**src/rtl/cuckoo_pkg.sv**
```systemverilog
// Shared types and hash constants for the cuckoo insert path
// (index generator and insert stage).
package cuckoo_pkg;

   localparam logic [31:0] HASH_C1 = 32'h9E3779B1;
   localparam logic [31:0] HASH_C2 = 32'h85EBCA6B;

   localparam int DEF_KEY_W = 32;
   localparam int DEF_IDX_W = 5;
   localparam int DEF_SEQ_W = 8;

   typedef logic [DEF_IDX_W-1:0] idx_t;

   typedef struct packed {
      logic                 valid;
      logic [DEF_KEY_W-1:0] key;
      logic [DEF_SEQ_W-1:0] seq;
      logic [31:0]          p1;
      logic [31:0]          p2;
   } pipe_stage_t;

endpackage

```
**src/rtl/cuckoo_hash_fold.sv**
```systemverilog
// Multiplicative hash split across a pipeline register: key -> truncated
// 32-bit product on one side, registered product -> top IDX_W bits on the other.
module cuckoo_hash_fold #(
   parameter logic [31:0] C     = 32'h1,
   parameter int          IDX_W = 5
) (
   input  logic [31:0]      key,
   output logic [31:0]      prod,
   input  logic [31:0]      prod_in,
   output logic [IDX_W-1:0] idx
);

   assign prod = key * C;
   assign idx  = IDX_W'(prod_in >> (32 - IDX_W));

endmodule

```
**src/rtl/cuckoo_index_gen.sv**
```systemverilog
// Three-stage stallable feeder computing two distinct cuckoo table indices per key.
// Optional macro CUCKOO_COLLISION_CNT_EN adds a saturating collision_cnt output.
module cuckoo_index_gen
   import cuckoo_pkg::*;
#(
   parameter int KEY_W = DEF_KEY_W,
   parameter int IDX_W = DEF_IDX_W,
   parameter int SEQ_W = DEF_SEQ_W
) (
   input  logic             clk,
   input  logic             rst,
   input  logic             in_valid,
   output logic             in_ready,
   input  logic [KEY_W-1:0] in_key,
   output logic             out_valid,
   input  logic             out_ready,
   output logic [KEY_W-1:0] out_key,
   output logic [IDX_W-1:0] out_index1,
   output logic [IDX_W-1:0] out_index2,
   output logic [SEQ_W-1:0] out_seq
`ifdef CUCKOO_COLLISION_CNT_EN
   ,
   output logic [15:0]      collision_cnt
`endif
);

   logic             adv;
   logic             accept;
   logic             collide;
   logic [31:0]      prod1, prod2;
   logic [IDX_W-1:0] h1, h2;

   logic [SEQ_W-1:0] seq_cnt_q, seq_cnt_d;
   logic             s1_valid_q, s1_valid_d;
   logic [KEY_W-1:0] s1_key_q, s1_key_d;
   logic [SEQ_W-1:0] s1_seq_q, s1_seq_d;
   pipe_stage_t      s2_q, s2_d;
   logic             s3_valid_q, s3_valid_d;
   logic [KEY_W-1:0] s3_key_q, s3_key_d;
   logic [IDX_W-1:0] s3_idx1_q, s3_idx1_d;
   logic [IDX_W-1:0] s3_idx2_q, s3_idx2_d;
   logic [SEQ_W-1:0] s3_seq_q, s3_seq_d;

   cuckoo_hash_fold #(.C(HASH_C1), .IDX_W(IDX_W)) u_fold1 (
      .key     (s1_key_q),
      .prod    (prod1),
      .prod_in (s2_q.p1),
      .idx     (h1)
   );

   cuckoo_hash_fold #(.C(HASH_C2), .IDX_W(IDX_W)) u_fold2 (
      .key     (s1_key_q),
      .prod    (prod2),
      .prod_in (s2_q.p2),
      .idx     (h2)
   );

   assign collide = (h2 == h1);

   always_comb begin
      adv      = !s3_valid_q || out_ready;
      accept   = in_valid && adv;
      in_ready = adv;

      // NOTE: every signal gets its hold value first, so no path leaves it
      // unassigned and no latch is inferred.
      seq_cnt_d  = seq_cnt_q + SEQ_W'(accept);
      s1_valid_d = s1_valid_q;
      s1_key_d   = s1_key_q;
      s1_seq_d   = s1_seq_q;
      s2_d       = s2_q;
      s3_valid_d = s3_valid_q;
      s3_key_d   = s3_key_q;
      s3_idx1_d  = s3_idx1_q;
      s3_idx2_d  = s3_idx2_q;
      s3_seq_d   = s3_seq_q;

      // Bubbles shift like real entries so latency stays fixed at three.
      if (adv) begin
         s1_valid_d = in_valid;
         s1_key_d   = accept ? in_key : s1_key_q;
         s1_seq_d   = seq_cnt_q;

         s2_d.valid = s1_valid_q;
         s2_d.key   = s1_key_q;
         s2_d.seq   = s1_seq_q;
         s2_d.p1    = prod1;
         s2_d.p2    = prod2;

         s3_valid_d = s2_q.valid;
         s3_key_d   = s2_q.key;
         s3_seq_d   = s2_q.seq;
         s3_idx1_d  = h1;
         s3_idx2_d  = collide ? (h1 ^ IDX_W'(1)) : h2;
      end
   end

   // NOTE: state updates use non-blocking assignments so every flop samples
   // pre-edge values regardless of statement order.
   always_ff @(posedge clk) begin
      if (rst) begin
         seq_cnt_q  <= '0;
         s1_valid_q <= 1'b0;
         s1_key_q   <= '0;
         s1_seq_q   <= '0;
         s2_q       <= '0;
         s3_valid_q <= 1'b0;
         s3_key_q   <= '0;
         s3_idx1_q  <= '0;
         s3_idx2_q  <= '0;
         s3_seq_q   <= '0;
      end else begin
         seq_cnt_q  <= seq_cnt_d;
         s1_valid_q <= s1_valid_d;
         s1_key_q   <= s1_key_d;
         s1_seq_q   <= s1_seq_d;
         s2_q       <= s2_d;
         s3_valid_q <= s3_valid_d;
         s3_key_q   <= s3_key_d;
         s3_idx1_q  <= s3_idx1_d;
         s3_idx2_q  <= s3_idx2_d;
         s3_seq_q   <= s3_seq_d;
      end
   end

   assign out_valid  = s3_valid_q;
   assign out_key    = s3_key_q;
   assign out_index1 = s3_idx1_q;
   assign out_index2 = s3_idx2_q;
   assign out_seq    = s3_seq_q;

`ifdef CUCKOO_COLLISION_CNT_EN
   logic [15:0] coll_cnt_q, coll_cnt_d;

   // Counted as the forced-XOR entry loads into the output stage.
   always_comb begin
      coll_cnt_d = coll_cnt_q;
      if (adv && s2_q.valid && collide && (coll_cnt_q != 16'hFFFF)) begin
         coll_cnt_d = coll_cnt_q + 16'd1;
      end
   end

   always_ff @(posedge clk) begin
      if (rst) begin
         coll_cnt_q <= '0;
      end else begin
         coll_cnt_q <= coll_cnt_d;
      end
   end

   assign collision_cnt = coll_cnt_q;
`endif

endmodule

```
**config.mk**
```make
export PLATFORM = ihp-sg13g2
export DESIGN_NAME = cuckoo_index_gen
export DESIGN_NICKNAME = d
export VERILOG_FILES = /design/src/rtl/cuckoo_pkg.sv /design/src/rtl/cuckoo_hash_fold.sv /design/src/rtl/cuckoo_index_gen.sv
export SDC_FILE = /design/constraint.sdc
export NUM_CORES = 1
export LEC_CHECK = 0
export BUFFER_PORTS_ARGS = -buffer_cell sg13g2_buf_2
export CAP_MARGIN = 20
export CORE_ASPECT_RATIO = 1.75
export CORE_UTILIZATION = 40
export DETAILED_ROUTE_END_ITERATION = 8
export HOLD_SLACK_MARGIN = 0.08
export PLACE_DENSITY_LB_ADDON = 0.15
export SYNTH_ARGS = -nofsm -noshare
export SYNTH_HDL_FRONTEND = slang
export SYNTH_HIERARCHICAL = 1
export SYNTH_SLANG_ARGS = --single-unit
```
**constraint.sdc**
```tcl
create_clock -name clk -period 13 [get_ports clk]
set_input_delay 0.65 -clock clk [delete_from_list [all_inputs] [get_ports clk]]
set_output_delay 0.65 -clock clk [all_outputs]
set_load 0.02 [all_outputs]
```
==> impl_metrics.env, run 1 <==
export IMPL_gp_congestion=0.5505
export IMPL_grt_setup_unrepaired="no"
export IMPL_num_antenna_cells=0
export IMPL_hold_violations=0
export IMPL_hold_depth=2
export IMPL_cts_resized_gates=0
export IMPL_port_buffers=87
export IMPL_dpl_cell_area_sq_um=59000
export IMPL_drt_iter0_drc=3466
export IMPL_die_x_um=328.5
export IMPL_nNetsFinal=5448
export IMPL_status="finished with violations"
export IMPL_critPathTopFamily="compound AO/OA/AOI/OAI gates"
export IMPL_post_dp_hpwl_um=148700
export IMPL_violations="fanout limit"
export IMPL_area_growth_pct=1.597
export IMPL_numCtsBuffers=49
export IMPL_vdd_drop_max_mv=4.752
export IMPL_via_per_inst=6.848
export IMPL_grt_pass1_vias=33242
export IMPL_path_max_fanout=8
export IMPL_crit_required_ns=13.19
export IMPL_start_kind="register"
export IMPL_multi_input_area_sq_um=45850
export IMPL_antenna_found_initial=0
export IMPL_drive_gt1_share_pct=3.506
export IMPL_tap_cells=0
export IMPL_relSlewSlack_pct=73.68
export IMPL_report_final_slew_viol_count=0
export IMPL_cts_clk_slew_worst_paths_ns=0.02
export IMPL_postLayoutCellArea_sq_um=61270
export IMPL_hold_buffers=0
export IMPL_finalCriticalPeriod_ns=5.645
export IMPL_worst_hold_slack_ns=0.2868
export IMPL_crit_path_end_kind="register"
export IMPL_leakage_nw=5680
export IMPL_routedLengthmetal2_um=94290
export IMPL_wire_per_inst_um=32.38
export IMPL_overflow=0
export IMPL_clockRootBuffer="buf_16"
export IMPL_yosysWarnings=5
export IMPL_num_rows=135
export IMPL_htreeDepth=5
export IMPL_drt_first_pass_iters=5
export IMPL_wl_metal3_um=59600
export IMPL_highest_layer="Metal5"
export IMPL_fanout_violations=1
export IMPL_cap_violations=0
export IMPL_pin_count=88
export IMPL_synthCells=5278
export IMPL_cts_sinks=151
export IMPL_syn_cell_area_sq_um=60310
export IMPL_metal4_length_um=21440
export IMPL_path_class="reg2reg"
export IMPL_power_density_nw_per_um2=67.42
export IMPL_numPlacedInstances=5361
export IMPL_grt_max_degree=17
export IMPL_cts_tree="done"
export IMPL_drt_antenna_violating_nets=0
export IMPL_fin_skew_ns=0.03470
export IMPL_grt_pass1_wl_um=253600
export IMPL_slowest_stage="a221oi_1"
export IMPL_regArea_sq_um=7397
export IMPL_finalSetupTns_ns=0
export IMPL_syn_area_per_cell_sq_um=11.43
export IMPL_critPathMaxStageDelay_ns=0.55
export IMPL_remaining_drc_errors=0
export IMPL_worst_slew_pin_transition_ns=0.6599
export IMPL_finalPower_mw=4.131
export IMPL_initial_core_util_pct=40.36
export IMPL_min_path_type="reg2reg"
export IMPL_die_area_sq_um=180300
export IMPL_vias=37108
export IMPL_cts_max_path_buffers=3
export IMPL_postCtsSetupBuffers=0
export IMPL_place_ws_ns=7.409
export IMPL_routed_wl_um=175500
export IMPL_final_core_util_pct=41.01
export IMPL_stdcell_count=5419
export IMPL_clock_fmax_ghz=0.1772
export IMPL_core_area_sq_um=149400
export IMPL_clock_latency_ns=0.32
export IMPL_setup_ws_ns=7.355
export IMPL_reg2reg_depth=33
export IMPL_cp_arrival_ns=5.84
export IMPL_min_period_over_period_pct=43.42
export IMPL_cp_num_cells=33
export IMPL_track_usage_pct=12.40
export IMPL_setup_viol=0
export IMPL_critPathBufInv=6
export IMPL_fp_dieH_um=548.7
export IMPL_fill_cells=10018
==> final cells by class <==
cell class                 instances  share of cell area, %
clock inverter                     9                0.07995
tie                              151                  1.789
multi-input combinational       4408                  74.82
clock buffer                      49                  3.627
timing repair buffer             515                  6.358
sequential                       151                  12.07
inverter                         136                  1.253
==> routing by layer <==
| metal | up-vias | GRT usage [%] |
|---|---|---|
| Metal1 | 17793 | - |
| Metal2 | 17385 | 34.69 |
| Metal3 | 1906 | 14.90 |
| Metal4 | 24 | 2.008 |
| Metal5 | - | 0 |
==> report_power, final <==
group / total (mW) / switching, mW / internal (mW)
registers: 0.714 / 0.0220 / 0.692
logic: 2.64 / 1.56 / 1.08
clock network: 0.776 / 0.223 / 0.548
==> placed cells by master, fill, tap and decap left out, types with 23 or more instances in the layout <==
cell	n
buf_1	428
dfrbpq_1	151
inv_1	136
nand2_1	749
o21ai_1	492
nand2b_1	121
nor2b_1	107
buf_16	49
a221oi_1	101
nand3_1	128
and2_1	123
and3_1	23
nor3_1	75
nor2_1	423
tiehi	151
or2_1	69
nor4_1	26
nand3b_1	39
a22oi_1	144
a21o_1	135
xor2_1	216
mux2_1	63
a21oi_1	486
or3_1	33
nand4_1	32
xnor2_1	754
buf_2	87
==> registers in the layout (all words and copies together) (netlist names) <==
name / count
out_index1: 5
out_index2: 5
out_key: 32
out_seq: 8
out_valid: 1
s1_key_q: 32
s1_seq_q: 8
s1_valid_q: 1
s2_q: 51
seq_cnt_q: 8
==> worst paths after layout <==
check,startpoint,end,slack (ns)
worst max-delay path,s1_key_q[7],s2_q[31],7.36
worst min-delay path,out_key[1],out_key[1],0.29
worst max register to register,s1_key_q[7],s2_q[31],7.36
worst min register to register,out_key[1],out_key[1],0.29
==> tightest hold or removal path: cells and delay by family (launching register included) <==
| family | cells | cell delay [ns] |
|---|---|---|
| flip-flops | 1 | 0.17 |
| AO/OA/AOI/OAI | 1 | 0.05 |
| AND/OR/NAND/NOR | 1 | 0.03 |
(Power assumes the default switching activity.)
==> inputs of run 2 (changes only) <==
==> constraint.sdc (replaced) <==
create_clock -name clk -period 5.77 [get_ports clk]
set_input_delay 0.2885 -clock clk [delete_from_list [all_inputs] [get_ports clk]]
set_output_delay 0.2885 -clock clk [all_outputs]
set_load 0.02 [all_outputs]
==> impl_metrics.env, run 2 (same netlist as run 1, synthesis figures left out) <==
export IMPL_status="finished with violations"
export IMPL_violations="fanout limit"
export IMPL_worst_slew_pin_transition_ns=0.5719
export IMPL_report_final_slew_viol_count=0
export IMPL_fp_dieH_um=548.7
export IMPL_routed_wl_um=178500
export IMPL_timing_rr_start="s1_key_q[10]"
export IMPL_drt_iter0_drc=3783
export IMPL_postLayoutCellArea_sq_um=61860
export IMPL_numCtsBuffers=49
export IMPL_hold_violations=0
export IMPL_finalPower_mw=9.348
export IMPL_cp_arrival_ns=5.32
export IMPL_cts_max_path_buffers=3
export IMPL_grt_pass1_vias=33296
export IMPL_drt_first_pass_iters=5
export IMPL_grt_setup_unrepaired="no"
export IMPL_r2r_slack_ns=0.63
export IMPL_dpl_cell_area_sq_um=59410
export IMPL_fanout_violations=1
export IMPL_overflow=0
export IMPL_cap_violations=0
export IMPL_relSlewSlack_pct=77.19
export IMPL_setup_ws_ns=0.6340
export IMPL_critPathMaxStageDelay_ns=0.37
export IMPL_die_area_sq_um=180300
export IMPL_port_buffers=87
export IMPL_core_area_sq_um=149400
export IMPL_remaining_drc_errors=0
export IMPL_finalCriticalPeriod_ns=5.136
export IMPL_setup_viol=0
export IMPL_via_per_inst=6.781
export IMPL_final_common_cell="xnor2_1"
export IMPL_htreeDepth=5
export IMPL_clock_latency_ns=0.32
export IMPL_grt_max_degree=17
export IMPL_largest_reg_flops=51
export IMPL_cts_tree="done"
export IMPL_cts_clk_slew_worst_paths_ns=0.03
export IMPL_antenna_found_initial=0
export IMPL_critPathTopFamily="compound AO/OA/AOI/OAI gates"
export IMPL_post_dp_hpwl_um=151800
export IMPL_fill_cells=10069
export IMPL_grt_pass1_wl_um=256300
export IMPL_gp_congestion=0.5906
export IMPL_start_kind="register"
export IMPL_drt_antenna_violating_nets=0
export IMPL_area_growth_pct=2.575
export IMPL_num_rows=135
export IMPL_vias=37160
export IMPL_cts_sinks=151
export IMPL_track_usage_pct=12.59
export IMPL_slowest_stage="a221oi_1"
export IMPL_initial_core_util_pct=40.36
export IMPL_crit_path_end_kind="register"
export IMPL_clock_fmax_ghz=0.1947
export IMPL_num_antenna_cells=0
export IMPL_tap_cells=0
export IMPL_pin_count=88
export IMPL_critPathBufInv=3
export IMPL_min_period_over_period_pct=89.01
export IMPL_crit_required_ns=5.95
export IMPL_postCtsSetupBuffers=0
export IMPL_die_x_um=328.5
export IMPL_path_class="reg2reg"
export IMPL_fin_skew_ns=0.04257
export IMPL_final_cell_mix="754 x xnor2_1, 749 x nand2_1, 492 x o21ai_1"
export IMPL_path_max_fanout=8
export IMPL_place_ws_ns=0.5387
export IMPL_clockRootBuffer="buf_16"
export IMPL_min_path_type="in2reg"
export IMPL_leakage_nw=5633
export IMPL_startpoint="s1_key_q[10]"
export IMPL_drive_gt1_share_pct=3.777
export IMPL_top_register="s2_q"
export IMPL_wire_per_inst_um=32.57
export IMPL_vdd_drop_max_mv=31.76
export IMPL_nNetsFinal=5509
export IMPL_min_from="in_key[3]"
export IMPL_finalSetupTns_ns=0
export IMPL_power_density_nw_per_um2=151.1
## run 2: cell types whose count changed in the layout (fill, tap and decap cells not counted)
cell,delta
buf_1,+33
buf_2,+14
buf_4,+3
dlygate4sd3_1,+11
## run 2: per-layer routing
metal	vias up	wire length, um	share of wire [%]	track usage [%]
Metal1	17897	-	-	-
Metal2	17293	93900	53	34.59
Metal3	1951	61360	34	15.30
Metal4	19	23160	13	2.466
Metal5	-	56	0.031	0
## run 2: final cells by class
class,count,area (sq um),share of cell area [%]
Clock buffer,49,2223,3.593
Tie cell,151,1096,1.771
Multi-Input combinational cell,4408,45850,74.11
Inverter,136,767.5,1.241
Sequential cell,151,7397,11.96
Clock inverter,9,48.99,0.07919
Timing Repair Buffer,576,4485,7.250
## run 2: repair_timing
action / in CTS / in global routing
hold buffers: 0 / 11
hold endpoints to repair: 0 / 11
gates resized for setup: 0 / 0
## run 2: worst min-delay path, stage by stage
cell	delay [ns]
buf_2	0.06
nand2_1	0.03
a21oi_1	0.05
## run 2: path summary, 6_finish.rpt
kind	endpoint	depth (start not counted)
hold / removal	s1_key_q[3]	3
setup reg to reg	s2_q[31]	31
hold reg to reg	out_key[5]	2
setup / recovery	s2_q[31]	31
## run 2: where the power goes
group / switching, mW / internal (mW)
Clock: 0.493 / 1.23
Combinational: 3.56 / 2.45
Sequential: 0.0479 / 1.56
## run 2: stage by stage
| step | std cells | hold slack (ns) | util, % |
|---|---|---|---|
| 5_1_grt | 5480 | 0.1128 | 41.40 |
| 3_3_place_gp | 5411 | 0.2819 | 39.76 |
| 6_report | 5480 | 0.1675 | 41.40 |
| 4_1_cts | 5469 | 0.08198 | 41.28 |
| 3_5_place_dp | 5411 | 0.2851 | 39.76 |
| 2_1_floorplan | 5428 | 0.2679 | - |
==> inputs of run 3 (changes only) <==
--- a/config.mk
+++ b/config.mk
@@ -8,7 +8,7 @@
 export BUFFER_PORTS_ARGS = -buffer_cell sg13g2_buf_2
 export CAP_MARGIN = 20
 export CORE_ASPECT_RATIO = 1.75
-export CORE_UTILIZATION = 40
+export CORE_UTILIZATION = 35
 export DETAILED_ROUTE_END_ITERATION = 8
 export HOLD_SLACK_MARGIN = 0.08
 export PLACE_DENSITY_LB_ADDON = 0.15
==> impl_metrics.env, run 3 (same netlist as run 1, synthesis figures left out) <==
export IMPL_status="finished with violations"
export IMPL_violations="fanout limit"
export IMPL_clock_fmax_ghz=0.1885
export IMPL_top_usage_layer="Metal2"
export IMPL_fill_cells=11723
export IMPL_num_rows=144
export IMPL_cap_violations=0
export IMPL_vias=37144
export IMPL_fanout_violations=1
export IMPL_remaining_drc_errors=0
export IMPL_clock_latency_ns=0.32
export IMPL_p_sw_mw=4.127
export IMPL_port_buffers=87
export IMPL_top_register="s2_q"
export IMPL_place_ws_ns=0.4604
export IMPL_pin_count=88
export IMPL_pwr_share_seq_pct=17.2
export IMPL_htreeDepth=5
export IMPL_report_final_slew_viol_count=0
export IMPL_nNetsFinal=5495
export IMPL_largest_reg_flops=51
export IMPL_antenna_found_initial=0
export IMPL_power_density_nw_per_um2=151.9
export IMPL_drt_iter0_drc=3441
export IMPL_regArea_sq_um=7397
export IMPL_routed_wl_um=181700
export IMPL_cts_max_path_buffers=3
export IMPL_fp_dieH_um=584.1
export IMPL_leakage_nw=6958
export IMPL_cpMostUsedCell="o21ai_1"
export IMPL_relSlewSlack_pct=75.28
export IMPL_crit_required_ns=5.95
export IMPL_reg2reg_to="s2_q[31]"
export IMPL_grt_pass1_wl_um=260000
export IMPL_cts_sinks=151
export IMPL_min_period_over_period_pct=91.96
export IMPL_critPathMaxStageDelay_ns=0.31
export IMPL_drt_antenna_violating_nets=0
export IMPL_intPower_mw=5.239
export IMPL_swShare_pct=44.03
export IMPL_core_area_sq_um=170600
export IMPL_multi_input_area_sq_um=45850
export IMPL_setup_viol=0
export IMPL_hold_violations=0
export IMPL_grt_pass1_vias=33449
export IMPL_finalCriticalPeriod_ns=5.306
export IMPL_finalSetupTns_ns=0
export IMPL_fin_skew_ns=0.02362
export IMPL_start_kind="register"
export IMPL_drive_gt1_share_pct=3.879
export IMPL_grt_util_metal2_pct=31.30
export IMPL_gr_usage_metal3_pct=13.82
export IMPL_reg2reg_depth=32
export IMPL_timing_rr_start="s1_key_q[15]"
export IMPL_hold_path_end="s1_key_q[26]"
export IMPL_path_class="reg2reg"
export IMPL_cts_clk_slew_worst_paths_ns=0.03
export IMPL_overflow=0
export IMPL_cp_arrival_ns=5.49
export IMPL_grt_max_degree=17
export IMPL_hold_depth=3
export IMPL_min_from="in_key[26]"
export IMPL_grtUsagemetal4_pct=1.691
export IMPL_setup_ws_ns=0.4642
export IMPL_wire_per_inst_um=33.25
export IMPL_cts_tree="done"
export IMPL_area_growth_pct=2.304
export IMPL_clkPwrFrac_pct=18.7
export IMPL_drt_first_pass_iters=5
export IMPL_via_per_inst=6.795
export IMPL_min_path_type="in2reg"
export IMPL_gp_congestion=0.5493
export IMPL_clockRootBuffer="buf_16"
export IMPL_die_area_sq_um=203700
export IMPL_post_dp_hpwl_um=154400
export IMPL_combPwrFrac_pct=64.2
export IMPL_r2r_slack_ns=0.46
export IMPL_path_max_fanout=8
export IMPL_final_cell_mix="754 x xnor2_1, 749 x nand2_1, 492 x o21ai_1"
export IMPL_tap_cells=0
export IMPL_crit_path_end_kind="register"
export IMPL_worst_slew_pin_transition_ns=0.6199
export IMPL_numCtsBuffers=49
export IMPL_grt_setup_unrepaired="no"
export IMPL_slowest_stage="buf_1"
export IMPL_track_usage_pct=11.25
export IMPL_die_x_um=348.8
export IMPL_final_common_cell="xnor2_1"
export IMPL_initial_core_util_pct=35.35
export IMPL_vdd_drop_max_mv=26.09
export IMPL_num_antenna_cells=0
run 3: cell count changes in the layout (fill, tap and decap cells not counted), sizes merged:
cell,delta
dlygate4sd3,-6
buf,-8
run 3: how the worst max path moves through the flow:
| stage | cells past startpoint | start | slack (ns) | end |
|---|---|---|---|---|
| after floorplan | 35 | s1_key_q[6] | 1.84 | s2_q[31] |
| after global placement | 32 | s1_key_q[15] | 0.53 | s2_q[31] |
| after detailed placement | 32 | s1_key_q[15] | 0.46 | s2_q[31] |
| after CTS | 32 | s1_key_q[15] | 0.51 | s2_q[31] |
| after global routing | 32 | s1_key_q[15] | 0.05 | s2_q[31] |
| final | 32 | s1_key_q[15] | 0.46 | s2_q[31] |
run 3: metrics by stage:
stage / utilization (%) / power [mW] / hold WS, ns / instances / area (sq um)
after global placement: 34.79 / 7.555 / 0.2820 / 5403 / 59350
after floorplan: - / 6.517 / 0.2679 / 5428 / 61400
final: 36.16 / 9.373 / 0.1529 / 5466 / 61700
after global routing: 36.16 / 10.13 / 0.08295 / 5466 / 61700
after detailed placement: 34.79 / 7.600 / 0.2859 / 5403 / 59350
after CTS: 36.15 / 9.399 / 0.08065 / 5465 / 61680
run 3: critical path: cells and delay by family, from the launching register on:
family | cells | cell delay [ns]
simple gates | 6 | 0.92
compound gates | 16 | 1.93
xor+xnor | 5 | 0.83
flops | 1 | 0.28
buf+inv | 4 | 0.95
mux | 1 | 0.27
run 3: what timing repair did:
| item | 4_1_cts | 5_1_grt |
|---|---|---|
| endpoints found under the hold margin | 4 | 1 |
| gates resized for setup | 0 | 0 |
| hold buffers | 4 | 1 |
| setup buffers | 0 | 0 |
run 3: metal layers:
metal | wire [um] | vias up
Metal1 | - | 17898
Metal2 | 98060 | 17387
Metal3 | 62730 | 1848
Metal4 | 20860 | 11
Metal5 | 63 | -
run 3: layout make-up:
class / count / share of cell area (%)
Timing Repair Buffer: 562 / 7.005
Tie cell: 151 / 1.776
Multi-Input combinational cell: 4408 / 74.30
Inverter: 136 / 1.244
Sequential cell: 151 / 11.99
Clock inverter: 9 / 0.07940
Clock buffer: 49 / 3.602
run 3: power groups by stage:
stage | registers (mW) | logic [mW] | clock network (mW)
2_1_floorplan | 1.60 | 4.92 | 0
3_3_place_gp | 1.62 | 5.93 | 0
3_5_place_dp | 1.62 | 5.98 | 0
4_1_cts | 1.61 | 6.01 | 1.78
5_1_grt | 1.62 | 6.68 | 1.83
6_report | 1.61 | 6.01 | 1.75
